This run uses the ASAP7 PDK with modified .lib files. The gates' delay, capacitance and power values were changed, so the results differ from those of the original ASAP7. The other PDK files (.lef, .gds, wire RC) are unchanged.

**config.mk**
```make
export PLATFORM = asap7
export DESIGN_NAME = mips_muldiv_unit_flat
export DESIGN_NICKNAME = d
export VERILOG_FILES = /design/src/rtl/mips_muldiv_unit_if.sv /design/src/rtl/mips_muldiv_unit.sv /design/src/flat_wrapper.sv
export SDC_FILE = /design/constraint.sdc
export NUM_CORES = 1
export LEC_CHECK = 0
export BC_NLDM_LIB_FILES = /design/modified/asap7sc7p5t_AO_RVT_FF_nldm_211120.lib /design/modified/asap7sc7p5t_INVBUF_RVT_FF_nldm_220122.lib /design/modified/asap7sc7p5t_OA_RVT_FF_nldm_211120.lib /design/modified/asap7sc7p5t_SIMPLE_RVT_FF_nldm_211120.lib /design/modified/asap7sc7p5t_SEQ_RVT_FF_nldm_220123.lib
export BUFFER_PORTS_ARGS = -buffer_cell BUFx4_ASAP7_75t_R
export CORE_MARGIN = 1
export CORE_UTILIZATION = 62
export CORNER = BC
export CTS_CLUSTER_DIAMETER = 5
export DETAILED_ROUTE_END_ITERATION = 16
export PLACE_DENSITY = 0.85
export RECOVER_POWER = 25
export SYNTH_ARGS = -nofsm -noshare
export SYNTH_HDL_FRONTEND = slang
export SYNTH_SLANG_ARGS = --single-unit
```
**constraint.sdc**
```tcl
# times in ps, capacitances in fF
create_clock -name clk -period 1780 [get_ports clk]
set_input_delay 267 -clock clk [delete_from_list [all_inputs] [get_ports clk]]
set_output_delay 267 -clock clk [all_outputs]
set_load 1 [all_outputs]
```
**src/rtl/mips_muldiv_unit_if.sv**
```systemverilog
// CPU <-> multiply/divide unit port bundle: request strobe, operands, status and HI/LO.
interface mips_muldiv_unit_if #(
    parameter int WIDTH = 32
);
    logic             start;
    logic [5:0]       fncode;
    logic [WIDTH-1:0] op_a;
    logic [WIDTH-1:0] op_b;
    logic             busy;
    logic             done;
    logic [WIDTH-1:0] hi;
    logic [WIDTH-1:0] lo;

    modport master (output start, fncode, op_a, op_b, input busy, done, hi, lo);
    modport slave  (input start, fncode, op_a, op_b, output busy, done, hi, lo);
endinterface

```
**src/rtl/mips_muldiv_unit.sv**
```systemverilog
// MIPS MULT/MULTU/DIV/DIVU/MTHI/MTLO unit owning HI/LO; iterative shift-add and restoring divide.
// Optional MULDIV_FAST_MULT_EN: single-cycle multiply in the MUL state.
module mips_muldiv_unit #(
    parameter int WIDTH = 32
) (
    input  logic                 clk,
    input  logic                 reset_n,
    mips_muldiv_unit_if.slave    bus
);
    localparam int CW = $clog2(WIDTH);
    localparam logic [5:0] FN_MULT  = 6'h18;
    localparam logic [5:0] FN_MULTU = 6'h19;
    localparam logic [5:0] FN_DIV   = 6'h1A;
    localparam logic [5:0] FN_DIVU  = 6'h1B;
    localparam logic [5:0] FN_MTHI  = 6'h11;
    localparam logic [5:0] FN_MTLO  = 6'h13;

    typedef enum logic [1:0] {S_IDLE, S_MUL, S_DIV, S_FIX} state_t;

    state_t               r_state, w_state_nxt;
    logic [CW-1:0]        r_cnt;
    logic                 r_busy, r_done, w_busy_nxt, w_done_nxt;
    logic [WIDTH-1:0]     r_hi, r_lo, w_fix_hi, w_fix_lo;
    logic [WIDTH-1:0]     r_m, r_acc_hi, r_acc_lo, r_a_orig;
    logic                 r_is_div, r_neg_res, r_neg_rem, r_bzero;
    logic                 w_fn_mul, w_fn_div, w_signed, w_accept, w_idle_wr;
    logic [2*WIDTH-1:0]   w_prod;
    logic [WIDTH:0]       w_shift;
    logic [WIDTH+1:0]     w_trial;
    logic                 w_ge;

    function automatic logic [WIDTH-1:0] f_mag(input logic [WIDTH-1:0] v, input logic sgn);
        return (sgn && v[WIDTH-1]) ? -v : v;
    endfunction

    function automatic logic [WIDTH-1:0] f_cond_neg(input logic [WIDTH-1:0] v, input logic neg);
        return neg ? -v : v;
    endfunction

    assign w_fn_mul  = (bus.fncode == FN_MULT) || (bus.fncode == FN_MULTU);
    assign w_fn_div  = (bus.fncode == FN_DIV)  || (bus.fncode == FN_DIVU);
    assign w_signed  = ~bus.fncode[0];
    assign w_idle_wr = (r_state == S_IDLE) && bus.start;
    assign w_accept  = w_idle_wr && (w_fn_mul || w_fn_div);

    always_comb begin
        w_state_nxt = r_state;
        case (r_state)
            S_IDLE: if (w_accept) w_state_nxt = w_fn_div ? S_DIV : S_MUL;
`ifdef MULDIV_FAST_MULT_EN
            S_MUL:  w_state_nxt = S_FIX;
`else
            S_MUL:  if (r_cnt == '0) w_state_nxt = S_FIX;
`endif
            S_DIV:  if (r_cnt == '0) w_state_nxt = S_FIX;
            S_FIX:  w_state_nxt = S_IDLE;
            default: w_state_nxt = S_IDLE;
        endcase
        w_busy_nxt = (w_state_nxt != S_IDLE);
        w_done_nxt = (r_state == S_FIX);
    end

    always_ff @(posedge clk or negedge reset_n) begin
        if (!reset_n) r_state <= S_IDLE;
        else          r_state <= w_state_nxt;
    end

    always_ff @(posedge clk or negedge reset_n) begin
        if (!reset_n) begin
            r_cnt  <= '0;
            r_busy <= 1'b0;
            r_done <= 1'b0;
            r_hi   <= '0;
            r_lo   <= '0;
        end else begin
            r_busy <= w_busy_nxt;
            r_done <= w_done_nxt;
            if (w_accept)           r_cnt <= CW'(WIDTH - 1);
            else if (r_cnt != '0)   r_cnt <= r_cnt - 1'b1;
            if (w_idle_wr && bus.fncode == FN_MTHI) r_hi <= bus.op_a;
            if (w_idle_wr && bus.fncode == FN_MTLO) r_lo <= bus.op_a;
            if (r_state == S_FIX) begin
                r_hi <= w_fix_hi;
                r_lo <= w_fix_lo;
            end
        end
    end

    // Restoring divide step: partial remainder in r_acc_hi, dividend/quotient shifting through r_acc_lo
    assign w_shift = {r_acc_hi, r_acc_lo[WIDTH-1]};
    assign w_trial = {1'b0, w_shift} - {2'b00, r_m};
    assign w_ge    = ~w_trial[WIDTH+1];

`ifdef MULDIV_FAST_MULT_EN
    logic [2*WIDTH-1:0] w_fast;
    assign w_fast = {{WIDTH{1'b0}}, r_m} * {{WIDTH{1'b0}}, r_acc_lo};
`else
    logic [WIDTH:0] w_sum;
    assign w_sum = {1'b0, r_acc_hi} + (r_acc_lo[0] ? {1'b0, r_m} : '0);
`endif

    always_ff @(posedge clk) begin
        case (r_state)
            S_IDLE: if (w_accept) begin
                r_is_div  <= w_fn_div;
                r_a_orig  <= bus.op_a;
                r_bzero   <= (bus.op_b == '0);
                r_neg_res <= w_signed & (bus.op_a[WIDTH-1] ^ bus.op_b[WIDTH-1]);
                r_neg_rem <= w_signed & bus.op_a[WIDTH-1];
                r_acc_hi  <= '0;
                if (w_fn_div) begin
                    r_m      <= f_mag(bus.op_b, w_signed);
                    r_acc_lo <= f_mag(bus.op_a, w_signed);
                end else begin
                    r_m      <= f_mag(bus.op_a, w_signed);
                    r_acc_lo <= f_mag(bus.op_b, w_signed);
                end
            end
`ifdef MULDIV_FAST_MULT_EN
            S_MUL: {r_acc_hi, r_acc_lo} <= w_fast;
`else
            S_MUL: {r_acc_hi, r_acc_lo} <= {w_sum, r_acc_lo[WIDTH-1:1]};
`endif
            S_DIV: begin
                r_acc_hi <= w_ge ? w_trial[WIDTH-1:0] : w_shift[WIDTH-1:0];
                r_acc_lo <= {r_acc_lo[WIDTH-2:0], w_ge};
            end
            default: ;
        endcase
    end

    // Sign fix-up; divide by zero returns the raw dividend in HI regardless of signedness
    assign w_prod = r_neg_res ? -{r_acc_hi, r_acc_lo} : {r_acc_hi, r_acc_lo};

    always_comb begin
        w_fix_hi = w_prod[2*WIDTH-1:WIDTH];
        w_fix_lo = w_prod[WIDTH-1:0];
        if (r_is_div) begin
            if (r_bzero) begin
                w_fix_hi = r_a_orig;
                w_fix_lo = '1;
            end else begin
                w_fix_hi = f_cond_neg(r_acc_hi, r_neg_rem);
                w_fix_lo = f_cond_neg(r_acc_lo, r_neg_res);
            end
        end
    end

    assign bus.busy = r_busy;
    assign bus.done = r_done;
    assign bus.hi   = r_hi;
    assign bus.lo   = r_lo;
endmodule

```
**src/flat_wrapper.sv**
```systemverilog
// flat-port wrapper written by rule: the top's interface ports become plain ports
module mips_muldiv_unit_flat 
#(
    parameter int WIDTH = 32
)
  (clk, reset_n, bus_start, bus_fncode, bus_op_a, bus_op_b, bus_busy, bus_done, bus_hi, bus_lo);
  mips_muldiv_unit_if #(.WIDTH(WIDTH)) bus_i ();
  input  logic clk;
  input  logic reset_n;
  input wire logic [$bits(bus_i.start)-1:0] bus_start;
  input wire logic [$bits(bus_i.fncode)-1:0] bus_fncode;
  input wire logic [$bits(bus_i.op_a)-1:0] bus_op_a;
  input wire logic [$bits(bus_i.op_b)-1:0] bus_op_b;
  output wire logic [$bits(bus_i.busy)-1:0] bus_busy;
  output wire logic [$bits(bus_i.done)-1:0] bus_done;
  output wire logic [$bits(bus_i.hi)-1:0] bus_hi;
  output wire logic [$bits(bus_i.lo)-1:0] bus_lo;
  assign bus_i.start = bus_start;
  assign bus_i.fncode = bus_fncode;
  assign bus_i.op_a = bus_op_a;
  assign bus_i.op_b = bus_op_b;
  assign bus_busy = bus_i.busy;
  assign bus_done = bus_i.done;
  assign bus_hi = bus_i.hi;
  assign bus_lo = bus_i.lo;
  mips_muldiv_unit #(.WIDTH(WIDTH)) u_core (.clk(clk), .reset_n(reset_n), .bus(bus_i));
endmodule
```
**asap7_excerpts/config.mk**
```make
# Some lines of asap7/config.mk
# A value set with ?= is a default, which the design's own settings replace.
export DONT_USE_CELLS          = *x1p*_ASAP7* *xp*_ASAP7*
export DONT_USE_CELLS          += SDF* ICG*
export MIN_ROUTING_LAYER       ?= M2
export MIN_CLK_ROUTING_LAYER   ?= M4
export MAX_ROUTING_LAYER       ?= M7
```
**asap7_excerpts/tech.lef**
```lef
# Some lines of asap7/lef/asap7_tech_1x_201209.lef
LAYER M1
  TYPE ROUTING ;
  DIRECTION VERTICAL ;
  PITCH 0.036 ;
  WIDTH 0.018 ;
END M1
LAYER M2
  TYPE ROUTING ;
  DIRECTION HORIZONTAL ;
  WIDTH 0.018 ;
  PITCH 0.045 0.036 ;
END M2
LAYER M3
  TYPE ROUTING ;
  DIRECTION VERTICAL ;
  PITCH 0.036 ;
  WIDTH 0.018 ;
END M3
LAYER M4
  TYPE ROUTING ;
  DIRECTION HORIZONTAL ;
  PITCH 0.048 ;
  WIDTH 0.024 ;
END M4
LAYER M5
  TYPE ROUTING ;
  DIRECTION VERTICAL ;
  PITCH 0.048 ;
  WIDTH 0.024 ;
END M5
LAYER M6
  TYPE ROUTING ;
  DIRECTION HORIZONTAL ;
  PITCH 0.064 ;
  WIDTH 0.032 ;
END M6
LAYER M7
  TYPE ROUTING ;
  DIRECTION VERTICAL ;
  PITCH 0.064 ;
  WIDTH 0.032 ;
  TYPE ROUTING ;
  DIRECTION VERTICAL ;
END M7
# Some lines of asap7/lef/asap7sc7p5t_28_R_1x_220121a.lef
SITE asap7sc7p5t
  CLASS CORE ;
  SIZE 0.054 BY 0.270 ;
END asap7sc7p5t
```
**asap7_excerpts/setRC.tcl**
```tcl
# Some lines of asap7/setRC.tcl
# Resistance in kohm and capacitance in fF, per um of wire. Final timing uses extracted values instead.
set_layer_rc -layer M2 -resistance 4.62311E-02 -capacitance 1.84542E-01
set_layer_rc -layer M3 -resistance 3.63251E-02 -capacitance 1.53955E-01
set_layer_rc -layer M4 -resistance 2.03083E-02 -capacitance 1.89434E-01
set_layer_rc -layer M5 -resistance 1.93005E-02 -capacitance 1.71593E-01
set_layer_rc -layer M6 -resistance 1.18619E-02 -capacitance 1.76146E-01
set_layer_rc -layer M7 -resistance 1.25311E-02 -capacitance 1.47030E-01
set_wire_rc -signal -resistance 3.23151E-02 -capacitance 1.73323E-01
set_wire_rc -clock -resistance 5.13971E-02 -capacitance 1.44549E-01
```
**asap7_excerpts/modified/cells.lib**
```liberty
/* Modified .lib (not the original ASAP7 values) */
/* Excerpt of the modified library that the flow read. It holds, for a selection of cell families,
   the type with the most instances after synthesis. It also covers part of the worst setup path
   after layout. Some of that path's arcs have their delay table, with only the index points near
   the path's slews and loads. Where several tables fit an arc's edges, the slowest sets its delay;
   tables that set no delay on this path are left out. Further tables are examples, with their first
   few index points only. Units and nominal conditions, the same in each file, are given once. Other
   cells, attributes and tables are omitted. */
/* /design/modified/asap7sc7p5t_AO_RVT_FF_nldm_211120.lib (modified) */
library (asap7sc7p5t_AO_RVT_FF_nldm_211120) {
  delay_model : table_lookup;
  capacitive_load_unit (1,ff);
  leakage_power_unit : "1pW";
  time_unit : "1ps";
  voltage_unit : "1V";
  input_threshold_pct_fall : 50;
  input_threshold_pct_rise : 50;
  nom_voltage : 0.77;
  output_threshold_pct_fall : 50;
  output_threshold_pct_rise : 50;
  slew_lower_threshold_pct_fall : 10;
  slew_lower_threshold_pct_rise : 10;
  slew_upper_threshold_pct_fall : 90;
  slew_upper_threshold_pct_rise : 90;
  lu_table_template (delay_template_7x7_x1) {
    variable_1 : input_net_transition;
    variable_2 : total_output_net_capacitance;
  }
  power_lut_template (power_template_7x7_x1) {
    variable_1 : input_transition_time;
    variable_2 : total_output_net_capacitance;
  }
  cell (AO21x1_ASAP7_75t_R) {
    area : 0.08748;
    leakage_power () {
      value : 58.2307;
    }
    pin (Y) {
      direction : output;
      function : "(A1 * A2) + (B)";
      timing () {
        related_pin : "A1";
        timing_sense : positive_unate;
        timing_type : combinational;
        cell_rise (delay_template_7x7_x1) {
          index_1 ("5, 10, 20");
          index_2 ("0.72, 1.44");
          values ( \
            "11.4441, 13.5553", \
            "12.259, 14.3736", \
            "13.6081, 15.7615" \
          );
        }
      }
      internal_power () {
        related_pin : "B";
        when : "(!A1 * !A2)";
        rise_power (power_template_7x7_x1) {
          index_1 ("5, 10, 20");
          index_2 ("0.72, 1.44");
          values ( \
            "0.11958, 0.125206", \
            "0.113839, 0.118468", \
            "0.110477, 0.114673" \
          );
        }
      }
    }
    pin (A1) {
      direction : input;
      capacitance : 0.942412;
    }
    pin (A2) {
      direction : input;
      capacitance : 0.963943;
    }
    pin (B) {
      direction : input;
      capacitance : 0.964384;
    }
  }
}
/* /design/modified/asap7sc7p5t_INVBUF_RVT_FF_nldm_220122.lib (modified) */
library (asap7sc7p5t_INVBUF_RVT_FF_nldm_211120) {
  lu_table_template (delay_template_7x7_x1) {
    variable_1 : input_net_transition;
    variable_2 : total_output_net_capacitance;
  }
  cell (BUFx2_ASAP7_75t_R) {
    area : 0.0729;
    leakage_power () {
      value : 73.9318;
    }
    pin (Y) {
      direction : output;
      function : "A";
      timing () {
        related_pin : "A";
        timing_sense : positive_unate;
        timing_type : combinational;
        cell_rise (delay_template_7x7_x1) {
          index_1 ("5, 10");
          index_2 ("1.44, 2.88");
          values ( \
            "15.7846, 18.6293", \
            "17.6812, 20.5187" \
          );
        }
      }
    }
    pin (A) {
      direction : input;
      capacitance : 0.744384;
    }
  }
  cell (INVx1_ASAP7_75t_R) {
    area : 0.04374;
    leakage_power () {
      value : 29.3546;
    }
    pin (Y) {
      direction : output;
      function : "!A";
    }
    pin (A) {
      direction : input;
      capacitance : 0.950365;
    }
  }
  cell (INVx2_ASAP7_75t_R) {
    area : 0.05832;
    pin (Y) {
      direction : output;
      function : "!A";
      timing () {
        related_pin : "A";
        timing_sense : negative_unate;
        timing_type : combinational;
        cell_rise (delay_template_7x7_x1) {
          index_1 ("160, 320");
          index_2 ("23.04, 46.08");
          values ( \
            "99.5993, 145.674", \
            "135.573, 197.244" \
          );
        }
      }
    }
    pin (A) {
      direction : input;
      capacitance : 1.83543;
    }
  }
}
/* /design/modified/asap7sc7p5t_OA_RVT_FF_nldm_211120.lib (modified) */
library (asap7sc7p5t_OA_RVT_FF_nldm_211120) {
  lu_table_template (delay_template_7x7_x1) {
    variable_1 : input_net_transition;
    variable_2 : total_output_net_capacitance;
  }
  cell (OA211x2_ASAP7_75t_R) {
    area : 0.11664;
    leakage_power () {
      value : 81.3038;
    }
    pin (Y) {
      direction : output;
      function : "(A1 * B * C) + (A2 * B * C)";
    }
    pin (A1) {
      direction : input;
      capacitance : 0.725162;
    }
    pin (A2) {
      direction : input;
      capacitance : 0.764361;
    }
    pin (B) {
      direction : input;
      capacitance : 0.585603;
    }
    pin (C) {
      direction : input;
      capacitance : 0.59933;
    }
  }
  cell (OAI21x1_ASAP7_75t_R) {
    area : 0.11664;
    pin (Y) {
      direction : output;
      function : "(!A1 * !A2) + (!B)";
      timing () {
        related_pin : "B";
        timing_sense : negative_unate;
        timing_type : combinational;
        when : "(!A1 * A2)";
        cell_fall (delay_template_7x7_x1) {
          index_1 ("20, 40, 80");
          index_2 ("0.72, 1.44");
          values ( \
            "11.7973, 14.3215", \
            "14.7683, 18.0637", \
            "18.5389, 22.6558" \
          );
        }
      }
    }
    pin (A1) {
      direction : input;
      capacitance : 1.66054;
    }
    pin (A2) {
      direction : input;
      capacitance : 1.44575;
    }
    pin (B) {
      direction : input;
      capacitance : 1.84771;
    }
  }
}
/* /design/modified/asap7sc7p5t_SIMPLE_RVT_FF_nldm_211120.lib (modified) */
library (asap7sc7p5t_SIMPLE_RVT_FF_nldm_250407) {
  lu_table_template (delay_template_7x7) {
    variable_1 : input_net_transition;
    variable_2 : total_output_net_capacitance;
  }
  power_lut_template (power_template_7x7) {
    variable_1 : input_transition_time;
    variable_2 : total_output_net_capacitance;
  }
  cell (AND2x2_ASAP7_75t_R) {
    area : 0.08748;
    cell_leakage_power : 85.9061;
    leakage_power () {
      value : 85.9061;
    }
    pin (Y) {
      direction : output;
      function : "(A * B)";
      timing () {
        related_pin : "A";
        timing_sense : positive_unate;
        timing_type : combinational;
        cell_rise (delay_template_7x7) {
          index_1 ("5, 10");
          index_2 ("1.44, 2.88, 5.76");
          values ( \
            "15.2462, 17.8568, 22.3601", \
            "16.2638, 18.8719, 23.3693" \
          );
        }
      }
    }
    pin (A) {
      direction : input;
      capacitance : 0.780427;
    }
    pin (B) {
      direction : input;
      capacitance : 0.796275;
    }
  }
  cell (MAJx2_ASAP7_75t_R) {
    area : 0.13122;
    cell_leakage_power : 108.554;
    leakage_power () {
      value : 108.554;
    }
    pin (Y) {
      direction : output;
      function : "(A * B) + (A * C) + (B * C)";
      timing () {
        related_pin : "A";
        timing_sense : positive_unate;
        timing_type : combinational;
        cell_rise (delay_template_7x7) {
          index_1 ("5, 10");
          index_2 ("1.44, 2.88, 5.76");
          values ( \
            "15.9085, 18.3698, 22.5803", \
            "17.2911, 19.7486, 23.9488" \
          );
        }
      }
    }
    pin (A) {
      direction : input;
      capacitance : 0.96373;
    }
    pin (B) {
      direction : input;
      capacitance : 1.82602;
    }
    pin (C) {
      direction : input;
      capacitance : 1.57251;
    }
  }
  cell (NAND2x1_ASAP7_75t_R) {
    area : 0.08748;
    cell_leakage_power : 74.4833;
    leakage_power () {
      value : 74.4833;
    }
    pin (Y) {
      direction : output;
      function : "(!A) + (!B)";
      timing () {
        related_pin : "A";
        timing_sense : negative_unate;
        timing_type : combinational;
        cell_rise (delay_template_7x7) {
          index_1 ("160, 320");
          index_2 ("23.04, 46.08");
          values ( \
            "144.217, 217.032", \
            "195.604, 283.459" \
          );
        }
      }
      timing () {
        related_pin : "B";
        timing_sense : negative_unate;
        timing_type : combinational;
        cell_fall (delay_template_7x7) {
          index_1 ("80, 160, 320");
          index_2 ("11.52, 23.04, 46.08");
          values ( \
            "57.6281, 87.4075, 142.618", \
            "73.6441, 112.456, 172.272", \
            "92.3931, 144.144, 222.219" \
          );
        }
      }
    }
    pin (A) {
      direction : input;
      capacitance : 1.49978;
    }
    pin (B) {
      direction : input;
      capacitance : 1.50196;
    }
  }
  cell (NOR2x1_ASAP7_75t_R) {
    area : 0.08748;
    cell_leakage_power : 38.5332;
    leakage_power () {
      value : 38.5332;
    }
    pin (Y) {
      direction : output;
      function : "(!A * !B)";
    }
    pin (A) {
      direction : input;
      capacitance : 1.59058;
    }
    pin (B) {
      direction : input;
      capacitance : 1.61212;
    }
  }
  cell (NOR2x2_ASAP7_75t_R) {
    area : 0.1458;
    pin (Y) {
      direction : output;
      function : "(!A * !B)";
      timing () {
        related_pin : "B";
        timing_sense : negative_unate;
        timing_type : combinational;
        cell_fall (delay_template_7x7) {
          index_1 ("160, 320");
          index_2 ("11.52, 23.04, 46.08");
          values ( \
            "57.0572, 83.7036, 124.639", \
            "74.5023, 109.955, 163.878" \
          );
        }
      }
    }
    pin (A) {
      direction : input;
      capacitance : 3.07813;
    }
    pin (B) {
      direction : input;
      capacitance : 3.25081;
    }
  }
  cell (OR2x2_ASAP7_75t_R) {
    area : 0.08748;
    cell_leakage_power : 96.1191;
    leakage_power () {
      value : 96.1191;
    }
    pin (Y) {
      direction : output;
      function : "(A) + (B)";
      timing () {
        related_pin : "A";
        timing_sense : positive_unate;
        timing_type : combinational;
        cell_rise (delay_template_7x7) {
          index_1 ("5, 10, 20");
          index_2 ("1.44, 2.88");
          values ( \
            "17.9975, 20.9651", \
            "19.9639, 22.9239", \
            "23.6702, 26.6301" \
          );
        }
      }
    }
    pin (A) {
      direction : input;
      capacitance : 0.660237;
    }
    pin (B) {
      direction : input;
      capacitance : 0.657848;
    }
  }
  cell (TIEHIx1_ASAP7_75t_R) {
    area : 0.04374;
    cell_leakage_power : 0.605392;
    leakage_power () {
      value : 0.605392;
    }
    pin (H) {
      direction : output;
      function : "1";
    }
  }
  cell (XNOR2x2_ASAP7_75t_R) {
    area : 0.16038;
    cell_leakage_power : 185.238;
    leakage_power () {
      value : 185.238;
    }
    pin (Y) {
      direction : output;
      function : "(A * B) + (!A * !B)";
      timing () {
        related_pin : "A";
        timing_sense : non_unate;
        timing_type : combinational;
        cell_rise (delay_template_7x7) {
          index_1 ("5, 10");
          index_2 ("1.44, 2.88");
          values ( \
            "21.7721, 24.1528", \
            "22.9852, 25.3717" \
          );
        }
      }
      internal_power () {
        related_pin : "B";
        rise_power (power_template_7x7) {
          index_1 ("5, 10, 20");
          index_2 ("1.44, 2.88");
          values ( \
            "1.17876, 1.19736", \
            "1.1675, 1.18499", \
            "1.16067, 1.17851" \
          );
        }
      }
    }
    pin (A) {
      direction : input;
      capacitance : 1.21211;
    }
    pin (B) {
      direction : input;
      capacitance : 1.13606;
    }
  }
}
/* /design/modified/asap7sc7p5t_SEQ_RVT_FF_nldm_220123.lib (modified) */
library (asap7sc7p5t_SEQ_RVT_FF_nldm_220123) {
  lu_table_template (delay_template_7x7) {
    variable_1 : input_net_transition;
    variable_2 : total_output_net_capacitance;
  }
  power_lut_template (passive_power_template_7x1) {
    variable_1 : input_transition_time;
  }
  cell (DFFASRHQNx1_ASAP7_75t_R) {
    area : 0.37908;
    pin (QN) {
      direction : output;
      function : "IQN";
      timing () {
        related_pin : "CLK";
        timing_sense : non_unate;
        timing_type : rising_edge;
        cell_fall (delay_template_7x7) {
          index_1 ("10, 20");
          index_2 ("5.76, 11.52");
          values ( \
            "58.5041, 74.1947", \
            "61.3373, 77.0251" \
          );
        }
      }
    }
    pin (CLK) {
      direction : input;
      capacitance : 0.734602;
    }
    pin (D) {
      direction : input;
      capacitance : 0.910206;
    }
    pin (RESETN) {
      direction : input;
      capacitance : 1.17225;
    }
    pin (SETN) {
      direction : input;
      capacitance : 1.70011;
    }
    ff (IQN,IQNN) {
      clear : "!SETN";
      clocked_on : "CLK";
      next_state : "!D";
      preset : "!RESETN";
    }
  }
  cell (DFFHQNx1_ASAP7_75t_R) {
    area : 0.2916;
    leakage_power () {
      value : 153.712;
    }
    pin (QN) {
      direction : output;
      function : "IQN";
    }
    pin (CLK) {
      direction : input;
      capacitance : 0.762135;
      internal_power () {
        when : "(!D * !QN)";
        fall_power (passive_power_template_7x1) {
          index_1 ("5, 10, 20");
          values ( \
            "0.364969, 0.362023, 0.359401" \
          );
        }
      }
    }
    pin (D) {
      direction : input;
      capacitance : 0.907171;
    }
    ff (IQN,IQNN) {
      clocked_on : "CLK";
      next_state : "!D";
    }
  }
}
```
The following results are with the modified .lib, not the original.
# [The excerpt's cells in the synthesized netlist]
[synth_cell_usage] lib_cell="AO21x1" n=262 total_area_um2=22.920
[synth_cell_usage] lib_cell="XNOR2x2" n=225 total_area_um2=36.086
[synth_cell_usage] lib_cell="BUFx2" n=206 total_area_um2=15.017
[synth_cell_usage] lib_cell="INVx1" n=170 total_area_um2=7.436
[synth_cell_usage] lib_cell="AND2x2" n=163 total_area_um2=14.259
[synth_cell_usage] lib_cell="OA211x2" n=138 total_area_um2=16.096
[synth_cell_usage] lib_cell="DFFHQNx1" n=132 total_area_um2=38.491
[synth_cell_usage] lib_cell="NAND2x1" n=131 total_area_um2=11.460
[synth_cell_usage] lib_cell="NOR2x1" n=110 total_area_um2=9.623
[synth_cell_usage] lib_cell="OR2x2" n=94 total_area_um2=8.223
[synth_cell_usage] lib_cell="DFFASRHQNx1" n=73 total_area_um2=27.673
[synth_cell_usage] lib_cell="OAI21x1" n=57 total_area_um2=6.648
[synth_cell_usage] lib_cell="MAJx2" n=32 total_area_um2=4.199
[synth_cell_usage] lib_cell="TIEHIx1" n=1 total_area_um2=0.044
[synth_cell_usage] lib_cell="other types (31)" n=586 total_area_um2=69.445
[synth_cell_usage] lib_cell="total" n=2380 total_area_um2=287.620

# [Worst setup path after layout, arc by arc]
# Extracted parasitics: loads include the wires, and delays are computed at the effective capacitance, not at the whole load.
[layout_path_start] path_kind="reg-to-reg" launch_clock_arrival_ps=95.1
[layout_arcs] lib_cell="DFFASRHQNx1" pins="CLK -> QN" edge_in_out="rise -> fall" wire_delay_in_ps=0.0 input_transition_ps=12.9 fanout=7 load_cap_fF=7.46 arc_delay_ps=63.6
[layout_arcs] lib_cell="INVx1" pins="A -> Y" edge_in_out="fall -> rise" wire_delay_in_ps=0.5 input_transition_ps=51.2 fanout=18 load_cap_fF=19.90 arc_delay_ps=86.6
[layout_arcs] lib_cell="NAND2x1" pins="B -> Y" edge_in_out="rise -> fall" wire_delay_in_ps=5.1 input_transition_ps=161.3 fanout=26 load_cap_fF=29.41 arc_delay_ps=126.0
[layout_arcs] lib_cell="NAND2x1" pins="A -> Y" edge_in_out="fall -> rise" wire_delay_in_ps=2.8 input_transition_ps=198.7 fanout=21 load_cap_fF=23.64 arc_delay_ps=157.5
[layout_arcs] lib_cell="NOR2x2" pins="B -> Y" edge_in_out="rise -> fall" wire_delay_in_ps=1.6 input_transition_ps=215.1 fanout=24 load_cap_fF=34.96 arc_delay_ps=111.4
[layout_arcs] lib_cell="INVx2" pins="A -> Y" edge_in_out="fall -> rise" wire_delay_in_ps=3.3 input_transition_ps=167.8 fanout=42 load_cap_fF=45.35 arc_delay_ps=135.8
[layout_arcs] lib_cell="OA222x2" pins="B1 -> Y" edge_in_out="rise -> rise" wire_delay_in_ps=25.7 input_transition_ps=236.0 fanout=1 load_cap_fF=2.10 arc_delay_ps=62.7
[layout_arcs] lib_cell="OAI21x1" pins="B -> Y" edge_in_out="rise -> fall" wire_delay_in_ps=0.2 input_transition_ps=20.5 fanout=1 load_cap_fF=1.13 arc_delay_ps=13.3
[layout_path_end] t_arrival_ps=891.4 t_required_ps=1861.8 slack_ps=970.3

The following results are with the modified .lib, not the original.
==> impl_metrics.yaml <==
outcome:
  status: "finished clean"
floorplan:
  die_x_um: 23.5
  die_h_um: 23.5
  num_rows: 79
  pin_count: 139
  start_util_pct: 62.7
  fp.dieArea_um2: 554
  core_area_um2: 458
detailed_routing:
  drt-initial-drc-count: 683
  drt.antenna.violating_nets: 0
  m3_length_um: 3900
  wl_per_cell_um: 2.98
  drt-m2-wl_um: 2350
  finalWirelength_um: 7780
  firstDrtPassIters: 6
  routed_via_density: 9.02
  vias: 23600
  drcViolationCount: 0
  wl_m4_um: 1210
sta:
  fin_skew_ps: 10.7
  grt_setup_unrepaired: "false"
  worst_pin_slew_ps: 258
  max_slew_margin_pct: 19.4
  tns_ps: 0
  fmax_mhz: 1240
  setup_viol: 0
  fin_ws_ps: 970
  fin_crit_sh_pct: 45.5
  fin_crit_ps: 810
  hold_viol_final: 0
  drv_slew: 0
synth:
  ys_seq_elements: 205
  yosysUniqueCellTypes: 45
  synth-async-reset-ratio_pct: 35.6
  synth_ff_type: "DFFHQNx1"
  yosys_warnings: 1
  yosysSeqAreaShare_pct: 23.0
  synth_cells: 2380
  syn-cell-area_um2: 288
  syn_area_per_cell_um2: 0.121
power_and_ir_drop:
  sequentialPowerShare_pct: 19.1
  power_frac_comb_pct: 69.2
  leakagePower_nw: 195
  peakVddDrop_mv: 2.69
  pwr_density_cell_nw_per_um2: 6570
  p_sw_w: 0.00112
  swShare_pct: 54.9
  p_clk_share_pct: 11.7
  p_int_w: 0.000919
setup_path:
  slowest_stage: "NAND2x1"
  critPathKind: "register to register"
  start_kind: "register"
  crit_buf_inv: 2
  worstPathArrival_ps: 891
  worstPathCellList: "INVx1 > NAND2x1 > NAND2x1 > NOR2x2 > INVx2 > OA222x2 > OAI21x1"
  max_stage_delay_ps: 158
  path_max_fanout: 42
  worst_setup_path_end_kind: "register"
  path_delay_family: "simple AND/OR/NAND/NOR gates"
  worst_ep_required_time_ps: 1862
  cpMostUsedCell: "NAND2x1"
clock_tree:
  cts_buffer_depth: 3
  cts_buffers: 34
  cts_sinks: 205
  cts_tree: "done"
  post-cts-setup-buffer-count: 0
  clockRootBuffer: "BUFx8"
  path_clk_slew_ps: 13
  cts_max_level: 2
  cts.repair.resized: 0
  clk_latency_ps: 97
  cts_hold_buf: 0
placement:
  gp_congestion: 0.653
  dp_slack_ps: 979
  io_buffers: 138
  dp_hpwl_um: 5810
run:
  maxCapViolations: 0
grt:
  grt_overflow: 0
  grt_usage_pct: 16.3
  grt_pass1_vias: 20600
  grt_pass1_wl_um: 11500
  grt_max_degree: 60
final_layout:
  n_fill_cell: 2214
  areaGrowthSynthToFinish_pct: 7.72
  diodes: 0
  drive_above_1_share_pct: 42.5
  fin_nets: 2507
hold_path:
  hold_path_class: "register to register"
==> path summary, 6_finish.rpt <==
check	from	end	depth (start not counted)	slack [ps]
setup / recovery	u_core.r_state[0]	u_core.r_acc_lo[24]	7	970
hold / removal	u_core.r_cnt[4]	u_core.r_cnt[4]	1	51
setup reg to reg	u_core.r_state[0]	u_core.r_acc_lo[24]	7	970
hold reg to reg	u_core.r_cnt[4]	u_core.r_cnt[4]	1	51
max in group asynchronous	reset_n	u_core.bus.hi[28]	2	1386
min in group asynchronous	reset_n	u_core.bus.lo[6]	1	213
==> logic make-up (layout without fill, tap and decap cells) <==
group | after synthesis | after routing | synth area share [%]
flops | 205 | 205 | 23.0
fa+ha+maj | 34 | 34 | 1.60
compound gates | 768 | 768 | 29.8
xor+xnor | 265 | 265 | 14.8
buf+inv | 380 | 385 | 7.96
other cells | 1 | 73 | 0.0152
simple gates | 727 | 727 | 22.8
==> layout by cell type, fill, tap and decap left out, types with 39 or more instances in the layout <==
master       instances
AND4x1              42
XNOR2x2            225
INVx1              168
AOI21x1             79
AO21x1             262
DFFHQNx1           130
AO221x1             43
AND2x2             163
NAND2x1            130
OR2x2               94
TIEHIx1             73
AO32x1              39
XOR2x2              40
OR3x1               74
AND3x1              74
BUFx4              139
NOR2x1             108
OAI21x1             57
OA21x2              77
DFFASRHQNx1         73
OA211x2            138
==> metrics by stage <==
| stage | cell area (um2) | std cells | utilization [%] | hold WS [ps] | total power [W] |
|---|---|---|---|---|---|
| 4_1_cts | 310 | 2615 | 67.6 | 51.4 | 0.00201 |
| 5_1_grt | 310 | 2615 | 67.6 | 53.0 | 0.00208 |
| 2_1_floorplan | 291 | 2452 | - | 48.3 | 0.00159 |
| 3_3_place_gp | 296 | 2554 | 64.5 | 50.1 | 0.00176 |
| 3_5_place_dp | 296 | 2554 | 64.5 | 50.9 | 0.00177 |
| 6_report | 310 | 2615 | 67.6 | 51.4 | 0.00204 |
==> synth_stat cells, types with 12 or more instances <==
cell type	number	area (um2)
XNOR2x2	225	36.1
OR3x1	74	6.47
AO222x2	12	2.10
DFFASRHQNx1	73	27.7
OR2x2	94	8.22
AND4x1	44	4.49
MAJx2	32	4.20
BUFx2	206	15.0
XOR2x2	40	6.42
INVx1	170	7.44
OA211x2	138	16.1
OA21x2	77	7.86
AO32x1	39	4.55
OAI21x1	57	6.65
AO21x1	262	22.9
DFFHQNx1	132	38.5
NAND2x1	131	11.5
AND2x2	163	14.3
AND3x1	75	6.56
NOR2x1	110	9.62
AO221x1	43	6.27
AOI21x1	79	9.21
OA22x2	13	1.90
==> metal layers <==
layer,vias to the layer above,GRT usage (%),part of all wire [%]
M7,-,0,0
M6,0,0.221,0.21
M5,10,4.29,3.9
M4,290,5.26,16
M3,2253,34.1,50
M2,12700,35.4,30
M1,8350,-,-
==> registers in the layout, indices dropped and copies added, names as in the netlist <==
signal and cells:
u_core.r_cnt 5, u_core.r_is_div 1, u_core.bus.hi 32, u_core.bus.busy 1, u_core.r_acc_hi 32, u_core.r_bzero 1
u_core.r_m 32, u_core.bus.lo 32, u_core.r_neg_rem 1, u_core.r_acc_lo 32, u_core.r_neg_res 1, u_core.r_a_orig 32
u_core.bus.done 1, u_core.r_state 2
==> worst reg2reg max path: cells and delay by family (launching register included) <==
family          cells  stage delay [ps]
compound gates      2              102
buf+inv             2              226
flops               1               64
simple gates        3              404
==> final cells by class <==
type	instances	area, um2	share of cell area, %
Inverter	170	7.46	2.41
Clock buffer	44	11.4	3.68
Tie cell	73	3.19	1.03
Tap cell	158	4.61	1.49
Timing Repair Buffer	154	15.4	4.98
Clock inverter	17	2.77	0.894
Sequential cell	205	66.2	21.4
Multi-Input combinational cell	1794	199	64.2
==> power by group through the flow <==
stage	clock network [W]	registers (W)	logic (W)
after floorplan	0	0.000239	0.00135
after global placement	0	0.000382	0.00137
after detailed placement	0	0.000385	0.00139
after CTS	0.000236	0.000383	0.00139
after global routing	0.000244	0.000393	0.00145
final	0.000238	0.000389	0.00141
Power figures use the tool's default switching activity.
